## src/rtl/parity_serial_tx.sv

```systemverilog
// parity_serial_tx: UART-style serializer for {data, parity} words.
// Frame is start, data LSB first, parity, then stop bit(s).
module parity_serial_tx #(
  parameter int N            = 8,
  parameter int CLKS_PER_BIT = 16,
  parameter int STOP_BITS    = 1
) (
  input  logic         clk,
  input  logic         rst,
  input  logic [N:0]   data_in,
  input  logic         in_valid,
  output logic         in_ready,
  output logic         tx_out,
  output logic         busy,
  output logic         frame_done
);

  localparam int CW = (CLKS_PER_BIT > 1) ? $clog2(CLKS_PER_BIT) : 1;
  localparam int BM = (N > STOP_BITS) ? N : STOP_BITS;
  localparam int BW = $clog2(BM + 1);

  localparam logic [CW-1:0] BAUD_LAST = CW'(CLKS_PER_BIT - 1);
  localparam logic [BW-1:0] DATA_LAST = BW'(N - 1);
  localparam logic [BW-1:0] STOP_LAST = BW'(STOP_BITS - 1);

  typedef enum logic [2:0] {
    IDLE,
    START,
    DATA,
    PARITY,
    STOP
  } state_t;

  state_t        state, state_n;
  logic [CW-1:0] baud_cnt, baud_n;
  logic [BW-1:0] bit_cnt, bit_n;
  logic [N:0]    shreg, shreg_n;
  logic          tx_n;

  logic          last_tick;
  logic          frame_end;
  logic          accept;
  logic [N:0]    word_rot;

  // Parity rotated to the top so it falls out
  // at bit 0 after the N data shifts.
  assign word_rot   = {data_in[0], data_in[N:1]};

  assign last_tick  = (baud_cnt == BAUD_LAST);
  assign frame_end  = (state == STOP) && last_tick
                    && (bit_cnt == STOP_LAST);
  assign in_ready   = (state == IDLE) || frame_end;
  assign accept     = in_valid && in_ready;
  assign busy       = (state != IDLE);
  assign frame_done = frame_end;

  always_ff @(posedge clk or posedge rst) begin
    if (rst) begin
      state    <= IDLE;
      baud_cnt <= '0;
      bit_cnt  <= '0;
      shreg    <= '0;
      tx_out   <= 1'b1;
    end else begin
      state    <= state_n;
      baud_cnt <= baud_n;
      bit_cnt  <= bit_n;
      shreg    <= shreg_n;
      tx_out   <= tx_n;
    end
  end

  always_comb begin
    state_n = state;
    bit_n   = bit_cnt;
    shreg_n = shreg;
    baud_n  = '0;

    if (state != IDLE && !last_tick) begin
      baud_n = baud_cnt + 1'b1;
    end

    unique case (state)
      IDLE: begin
        if (accept) begin
          state_n = START;
          shreg_n = word_rot;
          bit_n   = '0;
        end
      end
      START: begin
        if (last_tick) begin
          state_n = DATA;
          bit_n   = '0;
        end
      end
      DATA: begin
        if (last_tick) begin
          shreg_n = {1'b0, shreg[N:1]};
          if (bit_cnt == DATA_LAST) begin
            state_n = PARITY;
            bit_n   = '0;
          end else begin
            bit_n = bit_cnt + 1'b1;
          end
        end
      end
      PARITY: begin
        if (last_tick) begin
          state_n = STOP;
          bit_n   = '0;
        end
      end
      STOP: begin
        if (last_tick) begin
          if (bit_cnt == STOP_LAST) begin
            bit_n = '0;
            if (accept) begin
              state_n = START;
              shreg_n = word_rot;
            end else begin
              state_n = IDLE;
            end
          end else begin
            bit_n = bit_cnt + 1'b1;
          end
        end
      end
      default: begin
        state_n = IDLE;
        bit_n   = '0;
      end
    endcase
  end

  // Line level is registered from the next state so
  // each bit lines up exactly with its baud window.
  always_comb begin
    tx_n = 1'b1;
    unique case (1'b1)
      (state_n == START):  tx_n = 1'b0;
      (state_n == DATA):   tx_n = shreg_n[0];
      (state_n == PARITY): tx_n = shreg_n[0];
      default:             tx_n = 1'b1;
    endcase
  end

endmodule
```

## config.mk

```make
export PLATFORM = ihp-sg13g2
export DESIGN_NAME = parity_serial_tx
export DESIGN_NICKNAME = d
export VERILOG_FILES = /design/src/rtl/parity_serial_tx.sv
export SDC_FILE = /design/constraint.sdc
export NUM_CORES = 1
export LEC_CHECK = 0
export ABC_AREA = 1
export BUFFER_PORTS_ARGS = -buffer_cell sg13g2_buf_2
export CORE_AREA = 18 18 81 84
export CTS_CLUSTER_SIZE = 6
export DETAILED_ROUTE_END_ITERATION = 8
export DIE_AREA = 0 0 99 102
export PLACE_DENSITY = 0.73
export SYNTH_ARGS = -nofsm -noshare
export SYNTH_HDL_FRONTEND = slang
export SYNTH_SLANG_ARGS = --single-unit
```

## constraint.sdc

```tcl
create_clock -name clk -period 1.3 [get_ports clk]
set_clock_uncertainty 0.15 [all_clocks]
set_input_delay 0.195 -clock clk [delete_from_list [all_inputs] [get_ports clk]]
set_output_delay 0.195 -clock clk [all_outputs]
set_load 0.01 [all_outputs]
```

==> results of run 1 <==
## cell type report
type | instances | area (µm²)
Fill cell | 219 | 1440
Sequential cell | 21 | 1040
Multi-Input combinational cell | 112 | 994
Timing Repair Buffer | 38 | 334
Inverter | 22 | 136
Clock buffer | 5 | 45.4
Clock inverter | 3 | 16.3
## through the flow
step	setup TNS, ns	area (µm²)	hold slack, ns	utilization	setup WS, ns
after floorplan	0	2120	0.107	-	0.130
after global placement	0	2310	0.119	0.577	0.0785
after detailed placement	-0.0171	2310	0.125	0.577	-0.00985
after CTS	-0.0390	2410	0.0469	0.600	-0.0210
after global routing	-0.267	2570	0.0470	0.641	-0.0573
final	0	2570	0.0531	0.641	0.0207
## power groups by stage
stage	Sequential [W]	Combinational, W	Clock, W
global placement	0.000845	0.0000364	0
detailed placement	0.000845	0.0000376	0
floorplan	0.000845	0.0000185	0
CTS	0.000829	0.0000377	0.000234
global route	0.000830	0.0000413	0.000265
finish	0.000833	0.0000377	0.000228
## worst max-delay path: stages, from the launching register on
cell,delay (ns)
dfrbpq_2,0.21
nand2b_2,0.12
nor2_2,0.09
nand2_2,0.09
a21oi_2,0.11
buf_2,0.12
## metal layers
metal / share of wire / GRT usage / up-vias / routed length, µm
Metal3: 0.42 / 0.0829 / 61 / 1680
Metal1: - / - / 595 / -
Metal2: 0.51 / 0.138 / 487 / 2020
Metal4: 0.071 / 0 / 0 / 282
Metal5: 0 / 0 / - / 0
## state kept, by name, indices dropped and copies added, names as in the netlist
register	cells
state	3
bit_cnt	4
shreg	9
tx_out	1
baud_cnt	4
## synthesized netlist by cell type
| cell | count |
|---|---|
| buf_2 | 1 |
| nand2b_1 | 15 |
| nor3_1 | 6 |
| nor3_2 | 1 |
| nand2_2 | 4 |
| inv_2 | 2 |
| nor2b_1 | 1 |
| inv_1 | 20 |
| nand3_1 | 14 |
| a21oi_1 | 8 |
| a21oi_2 | 1 |
| nor2_2 | 2 |
| dfrbpq_1 | 21 |
| o21ai_1 | 11 |
| nand2_1 | 35 |
| nor2_1 | 14 |
| buf_1 | 1 |
## worst min path at each step
stage,start,end,cells past startpoint
6_report,data_in[1],shreg[0]$_DFF_PP0_,3
5_1_grt,data_in[1],shreg[0]$_DFF_PP0_,3
4_1_cts,data_in[1],shreg[0]$_DFF_PP0_,3
3_5_place_dp,baud_cnt[0]$_DFF_PP0_,baud_cnt[0]$_DFF_PP0_,1
3_3_place_gp,baud_cnt[0]$_DFF_PP0_,baud_cnt[0]$_DFF_PP0_,1
2_1_floorplan,baud_cnt[0]$_DFF_PP0_,baud_cnt[0]$_DFF_PP0_,1
## what timing repair did
item,CTS,global route
setup buffers,3,11
setup endpoints to repair,9,17
gates resized for setup,2,24
endpoints found under the hold margin,0,0
pin swaps,3,7
## kinds of logic after synthesis
family	share of synthesized area
AOI/OAI and AO/OA	0.0882
buffers and inverters	0.0659
DFF	0.485
and+or+nand+nor	0.360
==> metrics.md, run 1 <==
| Metric | Value |
|---|---|
| GR Util All Layers | `0.0538` |
| Wire length of the first global-routing pass | `6.03 mm` |
| Floorplan die height | `102 µm` |
| Worst slew pin tran | `0.226 ns` |
| Detail-routed net length per standard cell | `19.8 µm` |
| Clock Tree Buf Depth | `2` |
| Internal | `0.000933 W` |
| Average via count per standard cell | `5.69` |
| Number of CTS-inserted buffers | `5` |
| Share of the clock period used by the worst path | `0.984` |
| Mapped Avg Cell Area | `13.5 µm²` |
| DP Cell Count | `179` |
| Biggest fanout along the worst timing path | `3` |
| Initial DRC Count | `156` |
| Area contributors post-synth | `dfrbpq_1 49%, nand2_1 12%, nand2b_1 6.4%, nand3_1 6.0%, inv_1 5.1%` |
| Pins over their fanout limit | `0` |
| Total number of placement rows | `17` |
| Tightest Hold Check Type | `in -> reg` |
| Initial standard-cell utilization of the core | `0.529` |
| Worst Setup End Kind | `output port` |
| Area growth, synth to finish | `21.2%` |
| Count of pins over their slew limit | `0` |
| Arr. time, crit path | `0.93 ns` |
| Source-to-sink clock delay at the later pin of the worst-skew pair | `0.20 ns` |
| Fraction of power consumed by combinational cells | `0.034` |
| H-tree depth | `2` |
| Area enclosed by the die boundary | `0.0101 mm²` |
| Critical path class | `reg -> out` |
| Quantity of I/O buffers inserted on ports | `15` |
| Cell taking the most area after synthesis | `dfrbpq_1` |
| Number of setup violations in the final report | `0` |
| Post-synthesis register bit count | `21` |
| Worst reg2reg setup slack | `0.05 ns` |
| Global route overflow | `0` |
| Time the final worst path needs with I/O delays and setup | `1.28 ns` |
| Data required time of the critical path | `0.95 ns` |
| CTS tree | `built` |
| Number of instances in the synthesized netlist | `157` |
| Top achievable clock speed | `782 MHz` |
| Maximum VDD drop | `0.00312 V` |
| Initial antenna violation count | `0` |
| Power per cell area | `427 mW/mm²` |
| Terminus of the critical flop-to-flop path | `bit_cnt[3]$_DFFE_PP0P_` |
| Share of cells above drive strength 1 | `0.279` |
| Setup repair after global routing missed its margin | `true` |
| Remaining routing DRC violations | `0` |
| Core outline area | `0.00401 mm²` |
| Seq pwr share | `0.758` |
| Clk pin slew, worst setup/hold paths | `0.07 ns` |
| Hold-fix buffers, CTS | `0` |
| Sw power | `0.000165 W` |
| Number of max-cap violations | `0` |
| Number of global-route vias before repair | `1044` |
| Largest net degree at the start of global routing | `9` |
| Mapped Nets | `169` |
| Worst slew margin relative to its limit | `0.910` |
| Result of the run | `complete, no violations` |
| Number of unique standard cell types used by synthesis | `17` |
| Final layout net count | `212` |
| Post-Synthesis Cell Area | `0.00212 mm²` |
| Start of the worst register-to-register path | `baud_cnt[0]$_DFF_PP0_` |
| Start point of the critical path | `bit_cnt[1]$_DFFE_PP0P_` |
| Post-synth top area share | `0.485` |
| Worst setup path end | `in_ready` |
| Yosys warning count | `1` |
| Number of clock sinks | `21` |
| Number of antenna cells inserted | `0` |
| HPWL after DPL | `2.81 mm` |
| Tapcells inserted | `0` |
| Die boundary width | `99 µm` |
| Root Buffer | `buf_2` |
| Leading cell types in the layout, fill and taps excluded | `32 x nand2_1, 24 x buf_2, 20 x inv_1` |
| I/O pin count | `16` |
| Sequential area share after synthesis | `0.485` |
| Count of cells along the worst register-to-register path | `10` |
| Total design power | `0.00110 W` |
| WL final | `3.99 mm` |
| DRT Pass-1 Iters | `4` |
| Most frequent standard cell in the layout excluding fill and tap cells | `nand2_1` |
| Count of nets left with antenna violations after detail routing | `0` |
| Switch share | `0.150` |
| Portion of total power attributed to the clock network | `0.207` |
| Overall via count from detail_route | `1143` |
| Post-layout instance count excluding filler cells | `201` |
| Leakage power total | `103 nW` |
| Element type at the critical path start | `flip-flop` |
| Final GP Congestion | `0.489` |
| Hold Vio Cnt, Final | `0` |
Note: power is estimated with default switching activity, not from simulation.
==> run 2: changes to the inputs <==
==> config.mk (replaced) <==
export PLATFORM = ihp-sg13g2
export DESIGN_NAME = parity_serial_tx
export DESIGN_NICKNAME = d
export VERILOG_FILES = /design/src/rtl/parity_serial_tx.sv
export SDC_FILE = /design/constraint.sdc
export NUM_CORES = 1
export LEC_CHECK = 0
export ABC_AREA = 0
export BUFFER_PORTS_ARGS = -buffer_cell sg13g2_buf_2
export CORE_UTILIZATION = 57
export CTS_CLUSTER_SIZE = 6
export DETAILED_ROUTE_END_ITERATION = 8
export PLACE_DENSITY = 0.76
export SYNTH_ARGS = -nofsm -noshare
export SYNTH_HDL_FRONTEND = slang
export SYNTH_SLANG_ARGS = --single-unit
export TNS_END_PERCENT = 5
==> run 2 against run 1 <==
The flow now finishes with violations (setup timing). Synthesized cell count down 9.6%. Global-route usage up 0.95 points. Setup slack worse by 0.061 ns. Clock-buffer cell count unchanged.
==> metrics.md, run 2 <==
| Metric | Value |
|---|---|
| Initial standard-cell utilization of the core | `0.600` |
| Result of the run | `finished, violations left` |
| Pins over their fanout limit | `0` |
| FILL cells | `186` |
| Hold path depth | `3` |
| Clock Tree Buf Depth | `2` |
| Remaining routing DRC violations | `0` |
| Area contributors post-synth | `dfrbpq_1 45%, mux2_1 8.0%, nand3_1 8.0%, nand2_1 6.4%, o21ai_1 4.4%` |
| Worst slew pin tran | `0.215 ns` |
| Yosys warning count | `1` |
| Root Buffer | `buf_2` |
| Final GP Congestion | `0.470` |
| Cell with the most instances after synthesis | `dfrbpq_1` |
| Source-to-sink clock delay at the later pin of the worst-skew pair | `0.20 ns` |
| Element type at the critical path start | `flip-flop` |
| Source of the worst hold timing path | `data_in[1]` |
| Leading cell types in the layout, fill and taps excluded | `22 x buf_2, 20 x nand2_1, 20 x nand3_1, 20 x buf_1, 19 x dfrbpq_1` |
| Arr. time, crit path | `1.00 ns` |
| Top achievable clock speed | `746 MHz` |
| Cell taking the most area after synthesis | `dfrbpq_1` |
| Setup repair after global routing missed its margin | `true` |
| CP cell instances | `or4_1, or2_1, a21o_1, inv_4, buf_8` |
| Worst Setup End Kind | `output port` |
| Number of global-route vias before repair | `1129` |
| Leading cell types by count after synthesis | `21 x dfrbpq_1, 20 x nand2_1, 20 x nand3_1, 11 x o21ai_1, 10 x mux2_1` |
| Power per cell area | `916 mW/mm²` |
| Global route overflow | `0` |
| Largest registers ranked by flip-flop count | `shreg x9, baud_cnt x4, bit_cnt x4` |
| Clk pin slew, worst setup/hold paths | `0.06 ns` |
| Leakage power total | `87.4 nW` |
| Post-Synthesis Cell Area | `0.00226 mm²` |
| CTS tree | `built` |
| WL final | `4.00 mm` |
| Wire length of the first global-routing pass | `6.57 mm` |
| Hold WS | `0.0171 ns` |
| Share of the clock period used by the worst path | `1.03` |
| Average via count per standard cell | `6.07` |
| Number of antenna cells inserted | `0` |
| Maximum VDD drop | `0.00670 V` |
| Count of cells along the worst register-to-register path | `7` |
| Core outline area | `0.00377 mm²` |
| Number of instances in the synthesized netlist | `142` |
| Critical path class | `reg -> out` |
| Share of cells above drive strength 1 | `0.173` |
| I/O pin count | `16` |
| Initial DRC Count | `115` |
| H-tree depth | `2` |
| Area taken by multi-input logic gates | `0.00110 mm²` |
| DRT Pass-1 Iters | `4` |
| Library cell contributing the largest single delay on the critical path | `or4_1` |
| Quantity of I/O buffers inserted on ports | `15` |
| Worst slew margin relative to its limit | `0.914` |
| Overall via count from detail_route | `1123` |
| GR Util All Layers | `0.0634` |
| Most frequent standard cell in the layout excluding fill and tap cells | `buf_2` |
| Most frequently used flop master after synthesis | `dfrbpq_1` |
| Initial antenna violation count | `0` |
| Mapped Nets | `154` |
| Start point of the critical path | `bit_cnt[2]$_DFFE_PP0P_` |
| Hold Vio Cnt, Final | `0` |
| Largest net degree at the start of global routing | `9` |
| Number of CTS-inserted buffers | `5` |
| Start of the worst register-to-register path | `baud_cnt[2]$_DFF_PP0_` |
| CP max stage delay | `0.22 ns` |
| Floorplan die height | `98.0 µm` |
| Tightest Hold Check Type | `in -> reg` |
| Detail-routed net length per standard cell | `21.6 µm` |
| Storage element area | `0.00103 mm²` |
| Violations in the final reports | `setup timing` |
| Area enclosed by the die boundary | `0.00961 mm²` |
| Die boundary width | `98.0 µm` |
| Tapcells inserted | `0` |
| Total number of placement rows | `16` |
| Data required time of the critical path | `0.95 ns` |
| Post-synth top area share | `0.454` |
| Number of unique standard cell types used by synthesis | `30` |
| Total design power | `0.00241 W` |
| Final layout net count | `196` |
| Number of max-cap violations | `0` |
| Slack of the critical path | `-0.0404 ns` |
| Register containing the most flip-flops in the final layout | `shreg` |
| Number of clock sinks | `21` |
| Area growth, synth to finish | `16.4%` |
| HPWL after DPL | `3.04 mm` |
| Time the final worst path needs with I/O delays and setup | `1.34 ns` |
| Count of pins over their slew limit | `0` |
| Max reg flops | `9` |
| Number of setup violations in the final report | `2` |
| Hold-fix buffers, CTS | `0` |
| Biggest fanout along the worst timing path | `3` |
| Mapped Avg Cell Area | `15.9 µm²` |
| Count of nets left with antenna violations after detail routing | `0` |
| Post-synthesis register bit count | `21` |
| Sequential area share after synthesis | `0.454` |
run 2: path summary, 6_finish.rpt:
check,end,slack (ns)
max,in_ready,-0.04
min,shreg[0]$_DFF_PP0_,0.02
max reg2reg,bit_cnt[1]$_DFFE_PP0P_,0
min reg2reg,shreg[7]$_DFFE_PP0P_,0.18
max in group asynchronous,state[0]$_DFF_PP0_,0.66
min in group asynchronous,shreg[3]$_DFFE_PP0P_,0.22
run 2: cells by family after synthesis:
kind of cell / share of synthesized area
simple gates: 0.289
xor+xnor: 0.0321
buf+inv: 0.0633
mux: 0.0801
flops: 0.454
compound gates: 0.0809
run 2: per-stage QoR:
step	area, µm²	TNS, ns	utilization	std cells	setup slack [ns]
after floorplan	2260	0	-	142	0.0730
after global placement	2490	0	0.660	172	0.0836
after detailed placement	2490	0	0.660	172	0.0556
after CTS	2610	-0.0518	0.690	184	-0.0404
after global routing	2640	-0.700	0.699	185	-0.108
final	2640	-0.0506	0.699	185	-0.0404
run 2: timing repair:
action	CTS	global route
setup endpoints to repair	2	15
resized for setup	5	4
pin swaps	3	6
setup buffers	4	1
run 2: layer usage:
layer	routed length, µm	global-route usage	vias to the layer above
Metal3	1600	0.0952	38
Metal5	15	0	-
Metal2	2200	0.168	490
Metal1	-	-	592
Metal4	178	0	3
run 2: layout make-up:
cell class                      count  area share
Sequential cell                    21       0.392
Multi-Input combinational cell    108       0.416
Clock buffer                        5      0.0172
Inverter                            6      0.0145
Timing Repair Buffer               42       0.155
Clock inverter                      3     0.00619
run 2: critical path, delay by kind of cell, from the launching register on:
family,cells,cell delay (ns)
DFF,1,0.20
and+or+nand+nor,2,0.34
AOI/OAI and AO/OA,1,0.16
buffers and inverters,2,0.11
run 2: power breakdown:
group	switching (W)	total [W]	internal, W
clock network	0.000143	0.000226	0.0000838
logic	0.000409	0.000815	0.000406
registers	0.000129	0.00137	0.00124
total	0.000681	0.00241	0.00173
==> run 3: changes to the inputs <==
--- a/config.mk
+++ b/config.mk
@@ -5,12 +5,14 @@
 export SDC_FILE = /design/constraint.sdc
 export NUM_CORES = 1
 export LEC_CHECK = 0
-export ABC_AREA = 0
+export ABC_AREA = 1
 export BUFFER_PORTS_ARGS = -buffer_cell sg13g2_buf_2
-export CORE_UTILIZATION = 57
+export CORE_AREA = 18 18 81 84
 export CTS_CLUSTER_SIZE = 6
 export DETAILED_ROUTE_END_ITERATION = 8
-export PLACE_DENSITY = 0.76
+export DIE_AREA = 0 0 99 102
+export HOLD_SLACK_MARGIN = 0.05
+export PLACE_DENSITY = 0.73
 export SYNTH_ARGS = -nofsm -noshare
 export SYNTH_HDL_FRONTEND = slang
 export SYNTH_SLANG_ARGS = --single-unit
==> constraint.sdc (replaced) <==
create_clock -name clk -period 1.55 [get_ports clk]
set_clock_uncertainty 0.15 [all_clocks]
set_input_delay 0.2325 -clock clk [delete_from_list [all_inputs] [get_ports clk]]
set_output_delay 0.2325 -clock clk [all_outputs]
set_load 0.01 [all_outputs]
==> run 3 against run 2 <==
The flow now finishes without violations. Register-to-register slack better by 0.18 ns. Combinational power down 96%. Routed wire length down 8.3%. Via count down 7.4%. First-iteration DRC count down 13%. Total power down 62%. Cell count up 3.8%. Global-route usage down 1.0 points. Sequential share of layout area up 3.6 points. Sequential power down 49%. Critical endpoint unchanged. Largest power group unchanged.
==> metrics.md, run 3 (synthesis results as in run 1) <==
| Metric | Value |
|---|---|
| Max reg flops | `9` |
| Core outline area | `0.00401 mm²` |
| Initial DRC Count | `100` |
| GR Util All Layers | `0.0531` |
| Tapcells inserted | `0` |
| Internal | `0.000781 W` |
| Number of instances resized during post-cts repair | `0` |
| Sw power | `0.000132 W` |
| WL final | `3.66 mm` |
| Leakage power total | `107 nW` |
| Area growth, synth to finish | `13.4%` |
| Count of nets left with antenna violations after detail routing | `0` |
| Seq pwr share | `0.763` |
| Hold-fix buffers, CTS | `0` |
| Source-to-sink clock delay at the later pin of the worst-skew pair | `0.20 ns` |
| DRT Pass-1 Iters | `4` |
| Worst reg2reg setup slack | `0.18 ns` |
| CTS tree | `built` |
| Average via count per standard cell | `5.42` |
| Leading cell types in the layout, fill and taps excluded | `35 x nand2_1, 23 x inv_1, 21 x dfrbpq_1, 21 x buf_2, 15 x nand2b_1` |
| Element type at the critical path start | `flip-flop` |
| Power per cell area | `380 mW/mm²` |
| Floorplan die height | `102 µm` |
| Die boundary width | `99 µm` |
| Count of pins over their slew limit | `0` |
| Worst slew pin tran | `0.262 ns` |
| Overall via count from detail_route | `1040` |
| DP Worst Slack | `0.221 ns` |
| Area enclosed by the die boundary | `0.0101 mm²` |
| Initial standard-cell utilization of the core | `0.529` |
| Register containing the most flip-flops in the final layout | `shreg` |
| Top achievable clock speed | `703 MHz` |
| Global route overflow | `0` |
| Biggest fanout along the worst timing path | `7` |
| Hold Vio Cnt, Final | `0` |
| Final layout net count | `203` |
| Worst Setup End Kind | `output port` |
| Remaining routing DRC violations | `0` |
| Share of cells above drive strength 1 | `0.161` |
| Number of max-cap violations | `0` |
| Setup TNS | `0 ns` |
| Final GP Congestion | `0.496` |
| Critical path class | `reg -> out` |
| Total number of placement rows | `17` |
| Number of CTS-inserted buffers | `5` |
| Arr. time, crit path | `1.04 ns` |
| DP Cell Count | `176` |
| Share of the clock period used by the worst path | `0.918` |
| Setup repair after global routing missed its margin | `false` |
| Tightest Hold Check Type | `in -> reg` |
| Root Buffer | `buf_2` |
| Result of the run | `complete, no violations` |
| Clock Tree Buf Depth | `2` |
| Number of clock sinks | `21` |
| Number of antenna cells inserted | `0` |
| Wire length of the first global-routing pass | `5.78 mm` |
| Worst slew margin relative to its limit | `0.896` |
| Detail-routed net length per standard cell | `19.1 µm` |
| Fraction of power consumed by combinational cells | `0.034` |
| I/O pin count | `16` |
| Most frequent standard cell in the layout excluding fill and tap cells | `nand2_1` |
| Initial antenna violation count | `0` |
| Number of setup buffers added after CTS | `0` |
| Largest registers ranked by flip-flop count | `shreg x9, baud_cnt x4, bit_cnt x4` |
| Number of global-route vias before repair | `978` |
| Clk pin slew, worst setup/hold paths | `0.06 ns` |
| H-tree depth | `2` |
| Switch share | `0.145` |
| Pins over their fanout limit | `0` |
| Quantity of I/O buffers inserted on ports | `15` |
| Data required time of the critical path | `1.17 ns` |
| Slack of the critical path | `0.128 ns` |
| Number of setup violations in the final report | `0` |
| Post-layout instance count excluding filler cells | `192` |
| Largest net degree at the start of global routing | `9` |
| Time the final worst path needs with I/O delays and setup | `1.42 ns` |
| Maximum VDD drop | `0.00382 V` |
| Portion of total power attributed to the clock network | `0.203` |
| HPWL after DPL | `2.80 mm` |
-- run 3: changes by cell type in the layout (fill, tap and decap cells not counted), moves of 6 or more --
| cell | delta |
|---|---|
| nand3_1 | -6 |
| nor2_1 | +6 |
| mux2_1 | -10 |
| nand2_1 | +15 |
| buf_1 | -7 |
| nand2b_1 | +12 |
| inv_1 | +15 |
-- run 3: path summary, 6_finish.rpt --
check	start	end	cells past startpoint
min in group asynchronous	rst	shreg[5]$_DFFE_PP0P_	2
max reg2reg	baud_cnt[0]$_DFF_PP0_	shreg[3]$_DFFE_PP0P_	9
max	baud_cnt[0]$_DFF_PP0_	in_ready	5
max in group asynchronous	rst	bit_cnt[3]$_DFFE_PP0P_	3
min	data_in[1]	shreg[0]$_DFF_PP0_	3
min reg2reg	baud_cnt[0]$_DFF_PP0_	baud_cnt[0]$_DFF_PP0_	1
-- run 3: cell type report --
type                    count  area [µm²]
fillers                   242        1610
flip-flops and latches     21        1030
multi-input cells         112         951
repair buffers             29         240
inverters                  22         123
clock buffers               5        45.4
clock inverters             3        16.3
-- run 3: per-stage QoR --
| stage | hold WS, ns | utilization | total power [W] | area, µm² |
|---|---|---|---|---|
| final | 0.0800 | 0.600 | 0.000913 | 2400 |
| after global routing | 0.0678 | 0.600 | 0.000949 | 2400 |
| after CTS | 0.0744 | 0.585 | 0.000919 | 2350 |
| after detailed placement | 0.126 | 0.570 | 0.000740 | 2280 |
| after global placement | 0.118 | 0.570 | 0.000739 | 2280 |
| after floorplan | 0.107 | - | 0.000724 | 2120 |
-- run 3: critical path: stages (launching register included) --
cell and delay (ns):
dfrbpq_1 0.21, nand2_2 0.09, nor3_2 0.17, nand2_2 0.10, a21oi_2 0.15, buf_2 0.13
-- run 3: metal layers --
metal | routed length [µm] | track usage | vias up
Metal1 | - | - | 579
Metal3 | 1520 | 0.0799 | 27
Metal2 | 1970 | 0.138 | 434
Metal5 | 0 | 0 | -
Metal4 | 178 | 0 | 0
-- run 3: power by group through the flow --
stage | sequential (W) | clock, W | combinational (W)
6_report | 0.000697 | 0.000185 | 0.0000311
5_1_grt | 0.000694 | 0.000220 | 0.0000342
4_1_cts | 0.000696 | 0.000191 | 0.0000316
3_5_place_dp | 0.000709 | 0 | 0.0000317
3_3_place_gp | 0.000709 | 0 | 0.0000301
2_1_floorplan | 0.000708 | 0 | 0.0000155
